$ cat config.mk
export PLATFORM = asap7
export DESIGN_NAME = dds_freq_detector
export DESIGN_NICKNAME = d
export VERILOG_FILES = /design/src/rtl/dds_freq_detector.sv
export SDC_FILE = /design/constraint.sdc
export NUM_CORES = 1
export LEC_CHECK = 0
export BUFFER_PORTS_ARGS = -buffer_cell BUFx4_ASAP7_75t_R
export CORE_UTILIZATION = 52
export CORNER = BC
export CTS_CLUSTER_SIZE = 14
export DETAILED_ROUTE_END_ITERATION = 10
export GPL_ROUTABILITY_DRIVEN = 0
export PLACE_DENSITY_LB_ADDON = 0.15
export SYNTH_ARGS = -nofsm -noshare
export SYNTH_HDL_FRONTEND = slang
export SYNTH_SLANG_ARGS = --single-unit
$ cat constraint.sdc
# times in ps, capacitances in fF
create_clock -name clk -period 510 [get_ports clk]
set_input_delay 102 -clock clk [delete_from_list [all_inputs] [get_ports clk]]
set_output_delay 102 -clock clk [all_outputs]
set_load 2 [all_outputs]
$ cat src/rtl/dds_freq_detector.sv
// Recovers the DDS frequency word from a signed sine stream: hysteretic rising
// zero-crossing detector, 2^AVG_LOG2-period averaging and a serial restoring divider.
module dds_freq_detector #(
  parameter int PHASE_WIDTH = 10,
  parameter int DATA_WIDTH  = 16,
  parameter int HYST        = 1024,
  parameter int AVG_LOG2    = 2,
  parameter int CNT_WIDTH   = 16
) (
  input  logic                         clk,
  input  logic                         rst_active_high,
  input  logic signed [DATA_WIDTH-1:0] sample_in,
  input  logic                         sample_valid,
  output logic [PHASE_WIDTH-1:0]       freq_word_out,
  output logic                         freq_valid,
  output logic                         locked,
  output logic                         div_busy
);
  localparam int SUM_W  = CNT_WIDTH + AVG_LOG2;
  localparam int NUM_W  = PHASE_WIDTH + AVG_LOG2 + 1;
  localparam int REM_W  = (SUM_W + 1 > NUM_W) ? SUM_W + 1 : NUM_W;
  localparam int IDX_W  = AVG_LOG2 + 1;
  localparam int STEP_W = $clog2(PHASE_WIDTH + 3);

  localparam logic signed [DATA_WIDTH-1:0] NEG_HYST = DATA_WIDTH'(-HYST);
  localparam logic [CNT_WIDTH-1:0] CNT_MAX  = '1;
  localparam logic [IDX_W-1:0]     IDX_LAST = IDX_W'((1 << AVG_LOG2) - 1);
  localparam logic [NUM_W-1:0]     NUM      = NUM_W'(1) << (PHASE_WIDTH + AVG_LOG2);
  // Bits of N above the quotient window seed the remainder; the rest shift in.
  localparam logic [REM_W-1:0]     REM_INIT = REM_W'(NUM >> (PHASE_WIDTH + 1));
  localparam logic [PHASE_WIDTH:0] NUM_LO   = NUM[PHASE_WIDTH:0];

  typedef enum logic [1:0] {IDLE, ARMED, RUN_LOW, RUN_ARMED} state_t;

  state_t               state;
  logic [CNT_WIDTH-1:0] count, cnt_inc;
  logic [IDX_W-1:0]     idx;
  logic [SUM_W-1:0]     period_sum, sum_next;
  logic                 below, nonneg, running, crossing, sum_done, timeout, start;

  assign below    = sample_in < NEG_HYST;
  assign nonneg   = !sample_in[DATA_WIDTH-1];
  assign running  = (state == RUN_LOW) || (state == RUN_ARMED);
  assign crossing = sample_valid && (state == RUN_ARMED) && nonneg;
  assign cnt_inc  = count + 1'b1;
  assign sum_next = period_sum + SUM_W'(cnt_inc);
  assign sum_done = crossing && (idx == IDX_LAST);
  assign timeout  = sample_valid && running && !crossing && (cnt_inc == CNT_MAX);
  // A sum completing while the divider is busy is dropped (overrun).
  assign start    = sum_done && !div_busy;

  always_ff @(posedge clk or posedge rst_active_high) begin
    if (rst_active_high) begin
      state      <= IDLE;
      count      <= '0;
      idx        <= '0;
      period_sum <= '0;
    end else if (sample_valid) begin
      case (state)
        IDLE: if (below) state <= ARMED;
        ARMED: if (nonneg) begin
          state      <= RUN_LOW;
          count      <= '0;
          idx        <= '0;
          period_sum <= '0;
        end
        default: begin
          if (timeout) begin
            state      <= IDLE;
            count      <= '0;
            idx        <= '0;
            period_sum <= '0;
          end else if (crossing) begin
            state <= RUN_LOW;
            count <= '0;
            if (sum_done) begin
              idx        <= '0;
              period_sum <= '0;
            end else begin
              idx        <= idx + 1'b1;
              period_sum <= sum_next;
            end
          end else begin
            count <= cnt_inc;
            if (state == RUN_LOW && below) state <= RUN_ARMED;
          end
        end
      endcase
    end
  end

  logic [SUM_W-1:0]     den;
  logic [REM_W-1:0]     rem, rem_sh;
  logic [PHASE_WIDTH:0] quo, nsh;
  logic [STEP_W-1:0]    step;
  logic                 ovf, rem_ge;

  assign rem_sh = {rem[REM_W-2:0], nsh[PHASE_WIDTH]};
  assign rem_ge = rem_sh >= REM_W'(den);

  // Steps 0..PHASE_WIDTH produce quotient bits; the result lands at step PHASE_WIDTH+2.
  always_ff @(posedge clk or posedge rst_active_high) begin
    if (rst_active_high) begin
      freq_word_out <= '0;
      freq_valid    <= 1'b0;
      locked        <= 1'b0;
      div_busy      <= 1'b0;
      den           <= '0;
      rem           <= '0;
      quo           <= '0;
      nsh           <= '0;
      step          <= '0;
      ovf           <= 1'b0;
    end else begin
      freq_valid <= 1'b0;
      if (timeout) begin
        div_busy      <= 1'b0;
        locked        <= 1'b0;
        freq_word_out <= '0;
      end else if (start) begin
        div_busy <= 1'b1;
        den      <= sum_next;
        rem      <= REM_INIT;
        nsh      <= NUM_LO;
        quo      <= '0;
        step     <= '0;
        ovf      <= REM_INIT >= REM_W'(sum_next);
      end else if (div_busy) begin
        step <= step + 1'b1;
        if (step <= STEP_W'(PHASE_WIDTH)) begin
          rem <= rem_ge ? rem_sh - REM_W'(den) : rem_sh;
          quo <= {quo[PHASE_WIDTH-1:0], rem_ge};
          nsh <= {nsh[PHASE_WIDTH-1:0], 1'b0};
        end
        if (step == STEP_W'(PHASE_WIDTH + 2)) begin
          div_busy      <= 1'b0;
          freq_valid    <= 1'b1;
          locked        <= 1'b1;
          freq_word_out <= (ovf || quo[PHASE_WIDTH]) ? '1 : quo[PHASE_WIDTH-1:0];
        end
      end
    end
  end
endmodule

==> impl_metrics.csv, run 1 <==
group,metric,value,unit
sta,setup-violations-final,0,
min_path,hold_class,"flip-flop to flip-flop",
setup_path,cpMostUsedCell,"OR5x1",
layout,nets,922,
clock_tree,clk_pin_slew,27,ps
setup_path,end_kind,"flip-flop",
floorplan,io_pins,32,
yosys,async_reset_ff_share,100,%
floorplan,rows,54,
routing,wl_m2,840,microns
layout,area_growth,7.87,%
yosys,synth_ff_type,"DFFASRHQNx1",
layout,fin_util,57.4,%
sta,worst_pin_slew,220,ps
sta,slew_violations,0,
sta,grt_setup_unrepaired,"false",
clock_tree,htreeDepth,3,
setup_path,path_max_fanout,10,
setup_path,r2r-end,"ovf$_DFFE_PP0P_",
yosys,ys_seq_area_share,34.4,%
floorplan,core-area,216,sq um
placed_design,port_buffers,21,
clock_tree,postCtsHoldBufs,0,
clock_tree,cts_setup_buffers,0,
sta,fmax,2.42,GHz
yosys,yosysUniqueCellTypes,46,
global_routing,grt_pass1_wl,3510,microns
sta,fin_crit_sh,81.2,%
routing,dr.pass1.iters,4,
setup_path,worst-r2r-setup-slack,96,ps
sta,relSlewSlack,31.2,%
placed_design,dp_hpwl,1640,microns
setup_path,timing.rr.start,"count[0]$_DFFE_PP0P_",
clock_tree,cts-root-buf,"BUFx4",
floorplan,die_w,16.9,microns
global_routing,grt_usage,9.29,%
placed_design,placed_cell_area,121,sq um
floorplan,fp.dieArea,284,sq um
routing,routed-via-count,7945,
power_and_ir_drop,p_per_area,16000,mW/mm^2
routing,finalWirelength,2170,microns
routing,remaining_drc_errors,0,
setup_path,worstSetupPathType,"flip-flop to flip-flop",
yosys,synth-seq-cells,104,
floorplan,start_util,53.2,%
yosys,netlist_instances,811,
routing,viasPerCell,7.84,
clock_tree,post_cts_resized,0,
setup_path,cpMaxStageDelayCell,"OR5x1",
sta,setup_tns,0,ps
outcome,status,"complete, no violations",
floorplan,die_h,16.9,microns
routing,wl_m4,147,microns
yosys,yosysWarningCount,1,
setup_path,cp_data_required_time,547,ps
clock_tree,cts_buffer_depth,2,
clock_tree,cts_made_buffers,9,
yosys,synth_area,115,sq um
clock_tree,clock_latency,53,ps
min_path,hold_end,"period_sum[1]$_DFFE_PP0P_",
sta,final_hold_viol_count,0,
clock_tree,cts_sinks,104,
setup_path,cp_slowest_stage_delay,71,ps
min_path,hp-start,"period_sum[1]$_DFFE_PP0P_",
power_and_ir_drop,vdd.ir_drop.worst,5470,uV
yosys,syn_area_per_cell,0.141,sq um
setup_path,critPathBufInv,0,
layout,postLayoutCellArea,124,sq um
sta,period_minus_slack,414,ps
setup_path,worst_ep_arrival_time,451,ps
clock_tree,cts_tree,"done",
routing,ant_nets,0,
flow_run,maxCapViolations,0,
setup_path,cp-start-kind,"flip-flop",
global_routing,gr-total-overflow,0,
routing,routedWlPerCell,2.14,microns
global_routing,grt_pass1_vias,7179,
layout,final_cell_mix,"DFFASRHQNx1, TIEHIx1, INVx1",
power_and_ir_drop,leakagePower,62.9,nW
global_routing,grt_max_degree,68,
layout,drive_gt1_share,25.6,%
setup_path,rr_worst_depth,10,
layout,fillers,1065,
setup_path,crit_family,"simple AND/OR/NAND/NOR gates",
routing,drtIter0Drc,250,
min_path,hold_depth,1,
sta,clock_skew,5.56,ps
setup_path,crit_path_cell_trace,"OR5x1 -> OR5x1 -> OR2x2 -> AO21x1 -> AO221x2 -> OR3x1 -> OA211x2 -> XNOR2x1 -> AND5x1 -> AO32x1",
layout,diodes,0,
routing,m3_length,1150,microns
==> layout make-up <==
type	instances	area [sq um]	share of cell area [%]
Multi-Input combinational cell	571	67.5	54.5
Sequential cell	104	39.4	31.9
Tie cell	104	4.55	3.68
Inverter	84	3.69	2.98
Tap cell	108	3.15	2.54
Timing Repair Buffer	26	2.76	2.23
Clock inverter	6	1.57	1.27
Clock buffer	10	1.15	0.931
==> report_power, final <==
| group | switching (mW) | total [mW] | internal (mW) |
|---|---|---|---|
| clock | 0.122 | 0.192 | 0.0695 |
| combinational | 0.566 | 1.18 | 0.615 |
| sequential | 0.182 | 0.610 | 0.428 |
==> cells in the mapped netlist, types with 2 or more instances <==
cell | count | area (sq um)
AO21x1 | 50 | 4.37
OAI22x1 | 50 | 7.29
OR4x1 | 14 | 1.43
AO22x1 | 9 | 1.18
AO211x2 | 4 | 0.933
MAJx2 | 12 | 1.57
NAND2x1 | 46 | 4.02
INVx1 | 84 | 3.67
BUFx3 | 2 | 0.175
NOR3x2 | 2 | 0.583
OR5x1 | 9 | 1.05
AO221x1 | 9 | 1.31
NAND3x1 | 3 | 0.481
AOI21x1 | 16 | 1.87
AO31x2 | 5 | 1.17
OA31x2 | 2 | 0.437
AND5x1 | 7 | 0.816
NOR2x1 | 38 | 3.32
AND4x1 | 26 | 2.65
DFFASRHQNx1 | 104 | 39.4
FAx1 | 3 | 0.612
OAI21x1 | 14 | 1.63
XNOR2x1 | 2 | 0.350
OR3x1 | 25 | 2.19
BUFx4f | 2 | 0.233
AO32x1 | 11 | 1.28
AOI22x1 | 3 | 0.437
AOI211x1 | 14 | 2.45
OR3x2 | 2 | 0.204
AND2x2 | 21 | 1.84
NOR3x1 | 3 | 0.481
XOR2x2 | 13 | 2.08
AND3x1 | 29 | 2.54
OR2x2 | 21 | 1.84
BUFx2 | 43 | 3.13
OA211x2 | 20 | 2.33
OA21x2 | 23 | 2.35
XNOR2x2 | 58 | 9.30
OR4x2 | 2 | 0.233
BUFx6f | 4 | 0.583
==> worst max path at each step <==
stage | cells past startpoint | startpoint | to
floorplan | 13 | count[0]$_DFFE_PP0P_ | ovf$_DFFE_PP0P_
global placement | 10 | count[0]$_DFFE_PP0P_ | ovf$_DFFE_PP0P_
detailed placement | 10 | count[0]$_DFFE_PP0P_ | ovf$_DFFE_PP0P_
CTS | 10 | count[0]$_DFFE_PP0P_ | ovf$_DFFE_PP0P_
global route | 10 | count[0]$_DFFE_PP0P_ | ovf$_DFFE_PP0P_
finish | 10 | count[0]$_DFFE_PP0P_ | ovf$_DFFE_PP0P_
==> stage by stage <==
| stage | instances | setup slack, ps | power, mW | hold slack [ps] |
|---|---|---|---|---|
| floorplan | 914 | 148 | 1.68 | 37.6 |
| global placement | 997 | 110 | 1.77 | 38.7 |
| detailed placement | 997 | 107 | 1.79 | 39.1 |
| CTS | 1013 | 99.7 | 1.99 | 39.1 |
| global route | 1013 | 87.9 | 2.05 | 40.4 |
| finish | 1013 | 96.0 | 1.98 | 39.4 |
==> sequential cells by signal (all words and copies together) (netlist names) <==
name and cells:
den 18, locked 1, div_busy 1, rem 18, ovf 1, step 4
idx 3, period_sum 18, freq_word_out 10, count 16, state 2, freq_valid 1
quo 11
==> routing by layer <==
layer  vias to the layer above  GRT usage, %  part of all wire [%]
M3                         372          20.2                    53
M5                           0          1.51                   1.3
M4                          35          1.44                   6.8
M2                        4577          21.8                    39
M1                        2961             -                     -
M7                           -             0                     0
M6                           0             0                     0
==> cell families (layout without fill, tap and decap cells) <==
family                     Yosys count  count (layout)  share of synthesized area [%]
xor gates and xnor gates            73              73                           10.2
other                                1             104                         0.0381
adders and majority gates           15              15                           1.91
DFF                                104             104                           34.4
buffers and inverters              135             126                           6.80
AOI/OAI and AO/OA                  234             234                           25.9
and+or+nand+nor                    249             249                           20.8
No activity file was read; power rests on OpenSTA's default activity.
==> run 2, diff against run 1 <==
==> constraint.sdc (replaced) <==
# times in ps, capacitances in fF
create_clock -name clk -period 360 [get_ports clk]
set_input_delay 72 -clock clk [delete_from_list [all_inputs] [get_ports clk]]
set_output_delay 72 -clock clk [all_outputs]
set_load 2 [all_outputs]
==> impl_metrics.csv, run 2 (synthesis gave the netlist of run 1 again) <==
group,metric,value,unit
global_routing,grt_max_degree,47,
setup_path,cpMostUsedCell,"AND5x1",
layout,diodes,0,
routing,finalWirelength,2180,microns
power_and_ir_drop,intPower,1.65,mW
setup_path,crit_family,"simple AND/OR/NAND/NOR gates",
layout,fillers,1076,
min_path,hold_class,"flip-flop to flip-flop",
sta,fin_ws,-0.795,ps
setup_path,cp-start-kind,"flip-flop",
routing,ant_nets,0,
setup_path,cp_slowest_stage_delay,51,ps
setup_path,cp_data_required_time,398,ps
setup_path,rr_worst_depth,12,
setup_path,worst-r2r-setup-slack,-0.8,ps
power_and_ir_drop,vdd.ir_drop.worst,7360,uV
placed_design,dp_hpwl,1690,microns
power_and_ir_drop,p_sw,1.24,mW
global_routing,gr-total-overflow,0,
setup_path,end_kind,"flip-flop",
layout,reg_top3,"den x18, period_sum x18, rem x18",
layout,instances_no_fill,1071,
sta,period_minus_slack,361,ps
routing,viasPerCell,7.65,
sta,final_hold_viol_count,0,
sta,fin_crit_sh,100,%
setup_path,critPathBufInv,2,
floorplan,die_h,16.9,microns
clock_tree,cts-root-buf,"BUFx4",
global_routing,grt_pass1_wl,3590,microns
outcome,status,"finished with violations",
power_and_ir_drop,finalPower,2.89,mW
outcome,failed_checks,"negative setup slack",
layout,multi_input_area,67.6,sq um
sta,slew_violations,0,
setup_path,timing.rr.start,"count[0]$_DFFE_PP0P_",
clock_tree,clock_latency,53,ps
global_routing,grt_pass1_vias,7303,
power_and_ir_drop,p_seq_share,28.4,%
floorplan,io_pins,32,
layout,nets,980,
setup_path,crit_path_cell_trace,"BUFx3 -> OR5x1 -> BUFx6f -> OA21x2 -> OR3x1 -> AO221x1 -> AO21x1 -> OA211x2 -> XNOR2x2 -> AND5x1 -> AND5x1 -> AO32x1",
setup_path,worstSetupPathType,"flip-flop to flip-flop",
power_and_ir_drop,leakagePower,69.6,nW
layout,regArea,39.4,sq um
sta,grt_setup_unrepaired,"true",
clock_tree,cts_buffer_depth,2,
layout,drive_gt1_share,30.6,%
power_and_ir_drop,swShare,43.0,%
floorplan,core-area,216,sq um
flow_run,maxCapViolations,0,
placed_design,port_buffers,21,
clock_tree,cts_made_buffers,9,
sta,setup_tns,-0.795,ps
routing,routed-via-count,8192,
power_and_ir_drop,p_comb_share,62.8,%
sta,setup-violations-final,1,
setup_path,cpMaxStageDelayCell,"DFFASRHQNx1",
power_and_ir_drop,p_per_area,22500,mW/mm^2
clock_tree,htreeDepth,3,
layout,final_cell_mix,"DFFASRHQNx1, TIEHIx1, INVx1",
clock_tree,cts_sinks,104,
min_path,hold_depth,1,
routing,routedWlPerCell,2.04,microns
routing,drtIter0Drc,277,
layout,area_growth,11.8,%
sta,worst_pin_slew,147,ps
clock_tree,cts_tree,"done",
routing,remaining_drc_errors,0,
floorplan,rows,54,
global_routing,grt_usage,9.46,%
floorplan,fp.dieArea,284,sq um
clock_tree,clk_pin_slew,27,ps
sta,relSlewSlack,54.1,%
sta,fmax,2.77,GHz
setup_path,r2r-end,"ovf$_DFFE_PP0P_",
min_path,hp-start,"quo[3]$_DFFE_PP0P_",
power_and_ir_drop,pwr-share-clk,8.9,%
routing,dr.pass1.iters,4,
min_path,hold_end,"quo[4]$_DFFE_PP0P_",
setup_path,path_max_fanout,7,
clock_tree,postCtsHoldBufs,0,
layout,fin_util,59.5,%
floorplan,die_w,16.9,microns
layout,postLayoutCellArea,128,sq um
setup_path,worst_ep_arrival_time,399,ps
floorplan,start_util,53.2,%
sta,clock_skew,4.33,ps
placed_design,dp.cells,1045,
placed_design,placed_cell_area,125,sq um
[run 2: changes by cell type in the layout (fill, tap and decap cells not counted), moves of 2 or more]
cell | previous run | this run
BUFx3 | 2 | 58
BUFx6f | 3 | 5
CKINVDCx6p67 | 3 | 1
INVx4 | 0 | 2
[run 2: power groups by stage]
stage	logic [mW]	registers, mW	clock network (mW)
floorplan	1.59	0.784	0
global placement	1.77	0.827	0
detailed placement	1.79	0.830	0
CTS	1.80	0.818	0.261
global route	1.88	0.832	0.274
finish	1.81	0.819	0.257
[run 2: timing repair]
item,CTS,global route
resized for setup,2,7
setup endpoints to repair,1,4
pin swaps,1,7
setup buffers,2,8
[run 2: area by class of cell]
class	instances	share of cell area (%)
sequential	104	30.7
timing repair buffer	84	6.19
clock buffer	10	0.898
inverter	84	2.88
clock inverter	6	0.625
tap	108	2.45
multi-input combinational	571	52.7
tie	104	3.55
[run 2: worst max-delay path by stage]
stage | from | end | slack (ps) | depth (start not counted)
4_1_cts | count[0]$_DFFE_PP0P_ | ovf$_DFFE_PP0P_ | 0.9 | 13
5_1_grt | count[0]$_DFFE_PP0P_ | ovf$_DFFE_PP0P_ | -10 | 12
2_1_floorplan | count[0]$_DFFE_PP0P_ | ovf$_DFFE_PP0P_ | 2 | 13
3_3_place_gp | count[0]$_DFFE_PP0P_ | ovf$_DFFE_PP0P_ | 2 | 12
6_report | count[0]$_DFFE_PP0P_ | ovf$_DFFE_PP0P_ | -0.8 | 12
3_5_place_dp | count[0]$_DFFE_PP0P_ | ovf$_DFFE_PP0P_ | 2 | 12
[run 2: metal layers]
layer	global-route usage [%]	routed length, microns	part of all wire (%)
M2	22.8	854	39
M3	19.9	1140	52
M4	1.94	161	7.4
M5	1.26	26	1.2
M6	0	0	0
M7	0	0	0
[run 2: worst reg2reg max path: stages, from the launching register on]
cell	delay [ps]
DFFASRHQNx1	51
BUFx3	20
OR5x1	42
BUFx6f	22
OA21x2	22
OR3x1	20
AO221x1	23
AO21x1	17
OA211x2	33
XNOR2x2	25
AND5x1	28
AND5x1	27
AO32x1	19
[run 2: stage by stage]
stage,worst slack [ps],hold WS (ps)
floorplan,1.99,37.6
global placement,2.08,38.8
detailed placement,1.59,40.2
CTS,0.882,36.1
global route,-10.2,35.6
finish,-0.795,38.8
==> run 3, diff against run 2 <==
--- a/config.mk
+++ b/config.mk
@@ -5,6 +5,7 @@
 export SDC_FILE = /design/constraint.sdc
 export NUM_CORES = 1
 export LEC_CHECK = 0
+export ABC_CLOCK_PERIOD_IN_PS = 360
 export BUFFER_PORTS_ARGS = -buffer_cell BUFx4_ASAP7_75t_R
 export CORE_UTILIZATION = 52
 export CORNER = BC
==> constraint.sdc (replaced) <==
# times in ps, capacitances in fF
create_clock -name clk -period 360 [get_ports clk]
set_input_delay 36 -clock clk [delete_from_list [all_inputs] [get_ports clk]]
set_output_delay 36 -clock clk [all_outputs]
set_load 2 [all_outputs]
==> impl_metrics.csv, run 3 (synthesis gave the netlist of run 1 again) <==
group,metric,value,unit
power_and_ir_drop,p_comb_share,62.6,%
routing,routed-via-count,8164,
sta,clock_skew,4.84,ps
setup_path,end_kind,"flip-flop",
layout,reg_top3,"den x18, period_sum x18, rem x18",
power_and_ir_drop,intPower,1.63,mW
clock_tree,clock_latency,53,ps
routing,drtIter0Drc,183,
sta,fin_crit_sh,98.4,%
sta,worst_pin_slew,156,ps
sta,grt_setup_unrepaired,"true",
routing,finalWirelength,2230,microns
sta,period_minus_slack,354,ps
floorplan,die_h,16.9,microns
setup_path,cp_data_required_time,399,ps
clock_tree,cts_buffer_depth,2,
sta,setup-violations-final,0,
setup_path,timing.rr.start,"count[0]$_DFFE_PP0P_",
placed_design,dp_hpwl,1710,microns
clock_tree,clk_pin_slew,26,ps
global_routing,grt_pass1_vias,7439,
setup_path,critPathLaunch,"count[0]$_DFFE_PP0P_",
power_and_ir_drop,swShare,43.7,%
power_and_ir_drop,p_seq_share,28.3,%
placed_design,placed_cell_area,125,sq um
sta,relSlewSlack,51.2,%
layout,final_cell_mix,"DFFASRHQNx1, TIEHIx1, INVx1",
min_path,hold_class,"input port to flip-flop",
global_routing,grt_max_degree,46,
power_and_ir_drop,pwr-share-clk,9.1,%
power_and_ir_drop,p_sw,1.26,mW
sta,final_hold_viol_count,0,
sta,slew_violations,0,
global_routing,grt_pass1_wl,3640,microns
floorplan,fp.dieArea,284,sq um
layout,postLayoutCellArea,128,sq um
clock_tree,cts_made_buffers,9,
power_and_ir_drop,vdd.ir_drop.worst,7730,uV
setup_path,path_max_fanout,8,
routing,m3_length,1190,microns
clock_tree,htreeDepth,3,
layout,area_growth,12.0,%
placed_design,port_buffers,21,
flow_run,maxCapViolations,0,
layout,fin_util,59.5,%
layout,diodes,0,
setup_path,worstSetupPathType,"flip-flop to flip-flop",
routing,wl_m2,860,microns
layout,drive_gt1_share,30.2,%
floorplan,die_w,16.9,microns
global_routing,gr-total-overflow,0,
routing,wl_m4,150,microns
power_and_ir_drop,finalPower,2.89,mW
clock_tree,cts-root-buf,"BUFx4",
floorplan,io_pins,32,
floorplan,rows,54,
floorplan,core-area,216,sq um
min_path,hp-start,"sample_valid",
routing,remaining_drc_errors,0,
global_routing,grt_usage,9.66,%
sta,fmax,2.82,GHz
setup_path,cp-start-kind,"flip-flop",
power_and_ir_drop,leakagePower,69.2,nW
routing,viasPerCell,7.67,
floorplan,start_util,53.2,%
clock_tree,cts_sinks,104,
sta,worst_hold_slack,11.1,ps
routing,dr.pass1.iters,4,
layout,nets,974,
routing,ant_nets,0,
outcome,status,"complete, no violations",
setup_path,worst_ep_arrival_time,393,ps
power_and_ir_drop,p_per_area,22500,mW/mm^2
routing,routedWlPerCell,2.09,microns
clock_tree,cts_tree,"done",
==> run 3: cell types whose count changed in the layout (fill, tap and decap cells not counted), sizes merged <==
cell	before	now
INV	89	87
BUF	94	87
CKINVDC	1	4
==> run 3: final timing paths <==
check / to / cells past startpoint / slack (ps)
max in group asynchronous: count[14]$_DFFE_PP0P_ / 3 / 254
worst min register to register: period_sum[1]$_DFFE_PP0P_ / 1 / 39
min in group asynchronous: freq_word_out[0]$_DFFE_PP0P_ / 2 / 19
worst min-delay path: state[1]$_DFFE_PP0P_ / 4 / 11
worst max-delay path: ovf$_DFFE_PP0P_ / 12 / 6
worst max register to register: ovf$_DFFE_PP0P_ / 12 / 6
==> run 3: through the flow <==
stage / setup WS, ps / cells / TNS (ps)
3_5_place_dp: 2.09 / 1039 / 0
5_1_grt: -1.34 / 1065 / -1.34
6_report: 5.69 / 1065 / 0
3_3_place_gp: 4.68 / 1039 / 0
2_1_floorplan: 1.99 / 914 / 0
4_1_cts: 2.94 / 1057 / 0
==> run 3: timing repair <==
action                                  in CTS  in global routing
hold buffers                                 1                  0
setup buffers                                1                  8
pin swaps                                    3                 16
resized for setup                            0                  5
endpoints found under the setup margin       1                  1
endpoints found under the hold margin        1                  0
==> run 3: cell type report <==
class                           count  area [sq um]
Fill cell                        1113          87.3
Multi-Input combinational cell    571          67.6
Sequential cell                   104          39.4
Timing Repair Buffer               78          7.52
Tie cell                          104          4.55
Inverter                           84          3.70
Tap cell                          108          3.15
Clock inverter                      7          1.62
Clock buffer                        9         0.919
==> run 3: layer usage <==
metal  vias to the layer above  global-route usage, %  share of wire, %
M7                           -                      0                 0
M6                           0                      0                 0
M5                           0                   1.51               1.3
M4                          31                   1.68               6.7
M3                         387                   20.9                53
M2                        4682                   22.6                39
M1                        3064                      -                 -
==> run 3: worst max-delay path, stage by stage, from the launching register on <==
cell and delay (ps):
DFFASRHQNx1 46, BUFx6f 18, OR5x1 39, BUFx6f 22
OA21x2 22, OR2x2 17, AO221x1 26, AO21x1 17
OA211x2 32, XNOR2x2 24, AND5x1 29, AND5x1 26
AO32x1 18
==> run 3: power by group through the flow <==
| stage | Combinational [mW] | Sequential, mW | Clock [mW] |
|---|---|---|---|
| after global placement | 1.76 | 0.823 | 0 |
| after global routing | 1.88 | 0.831 | 0.279 |
| after detailed placement | 1.79 | 0.828 | 0 |
| after CTS | 1.80 | 0.817 | 0.268 |
| final | 1.81 | 0.819 | 0.263 |
| after floorplan | 1.59 | 0.784 | 0 |
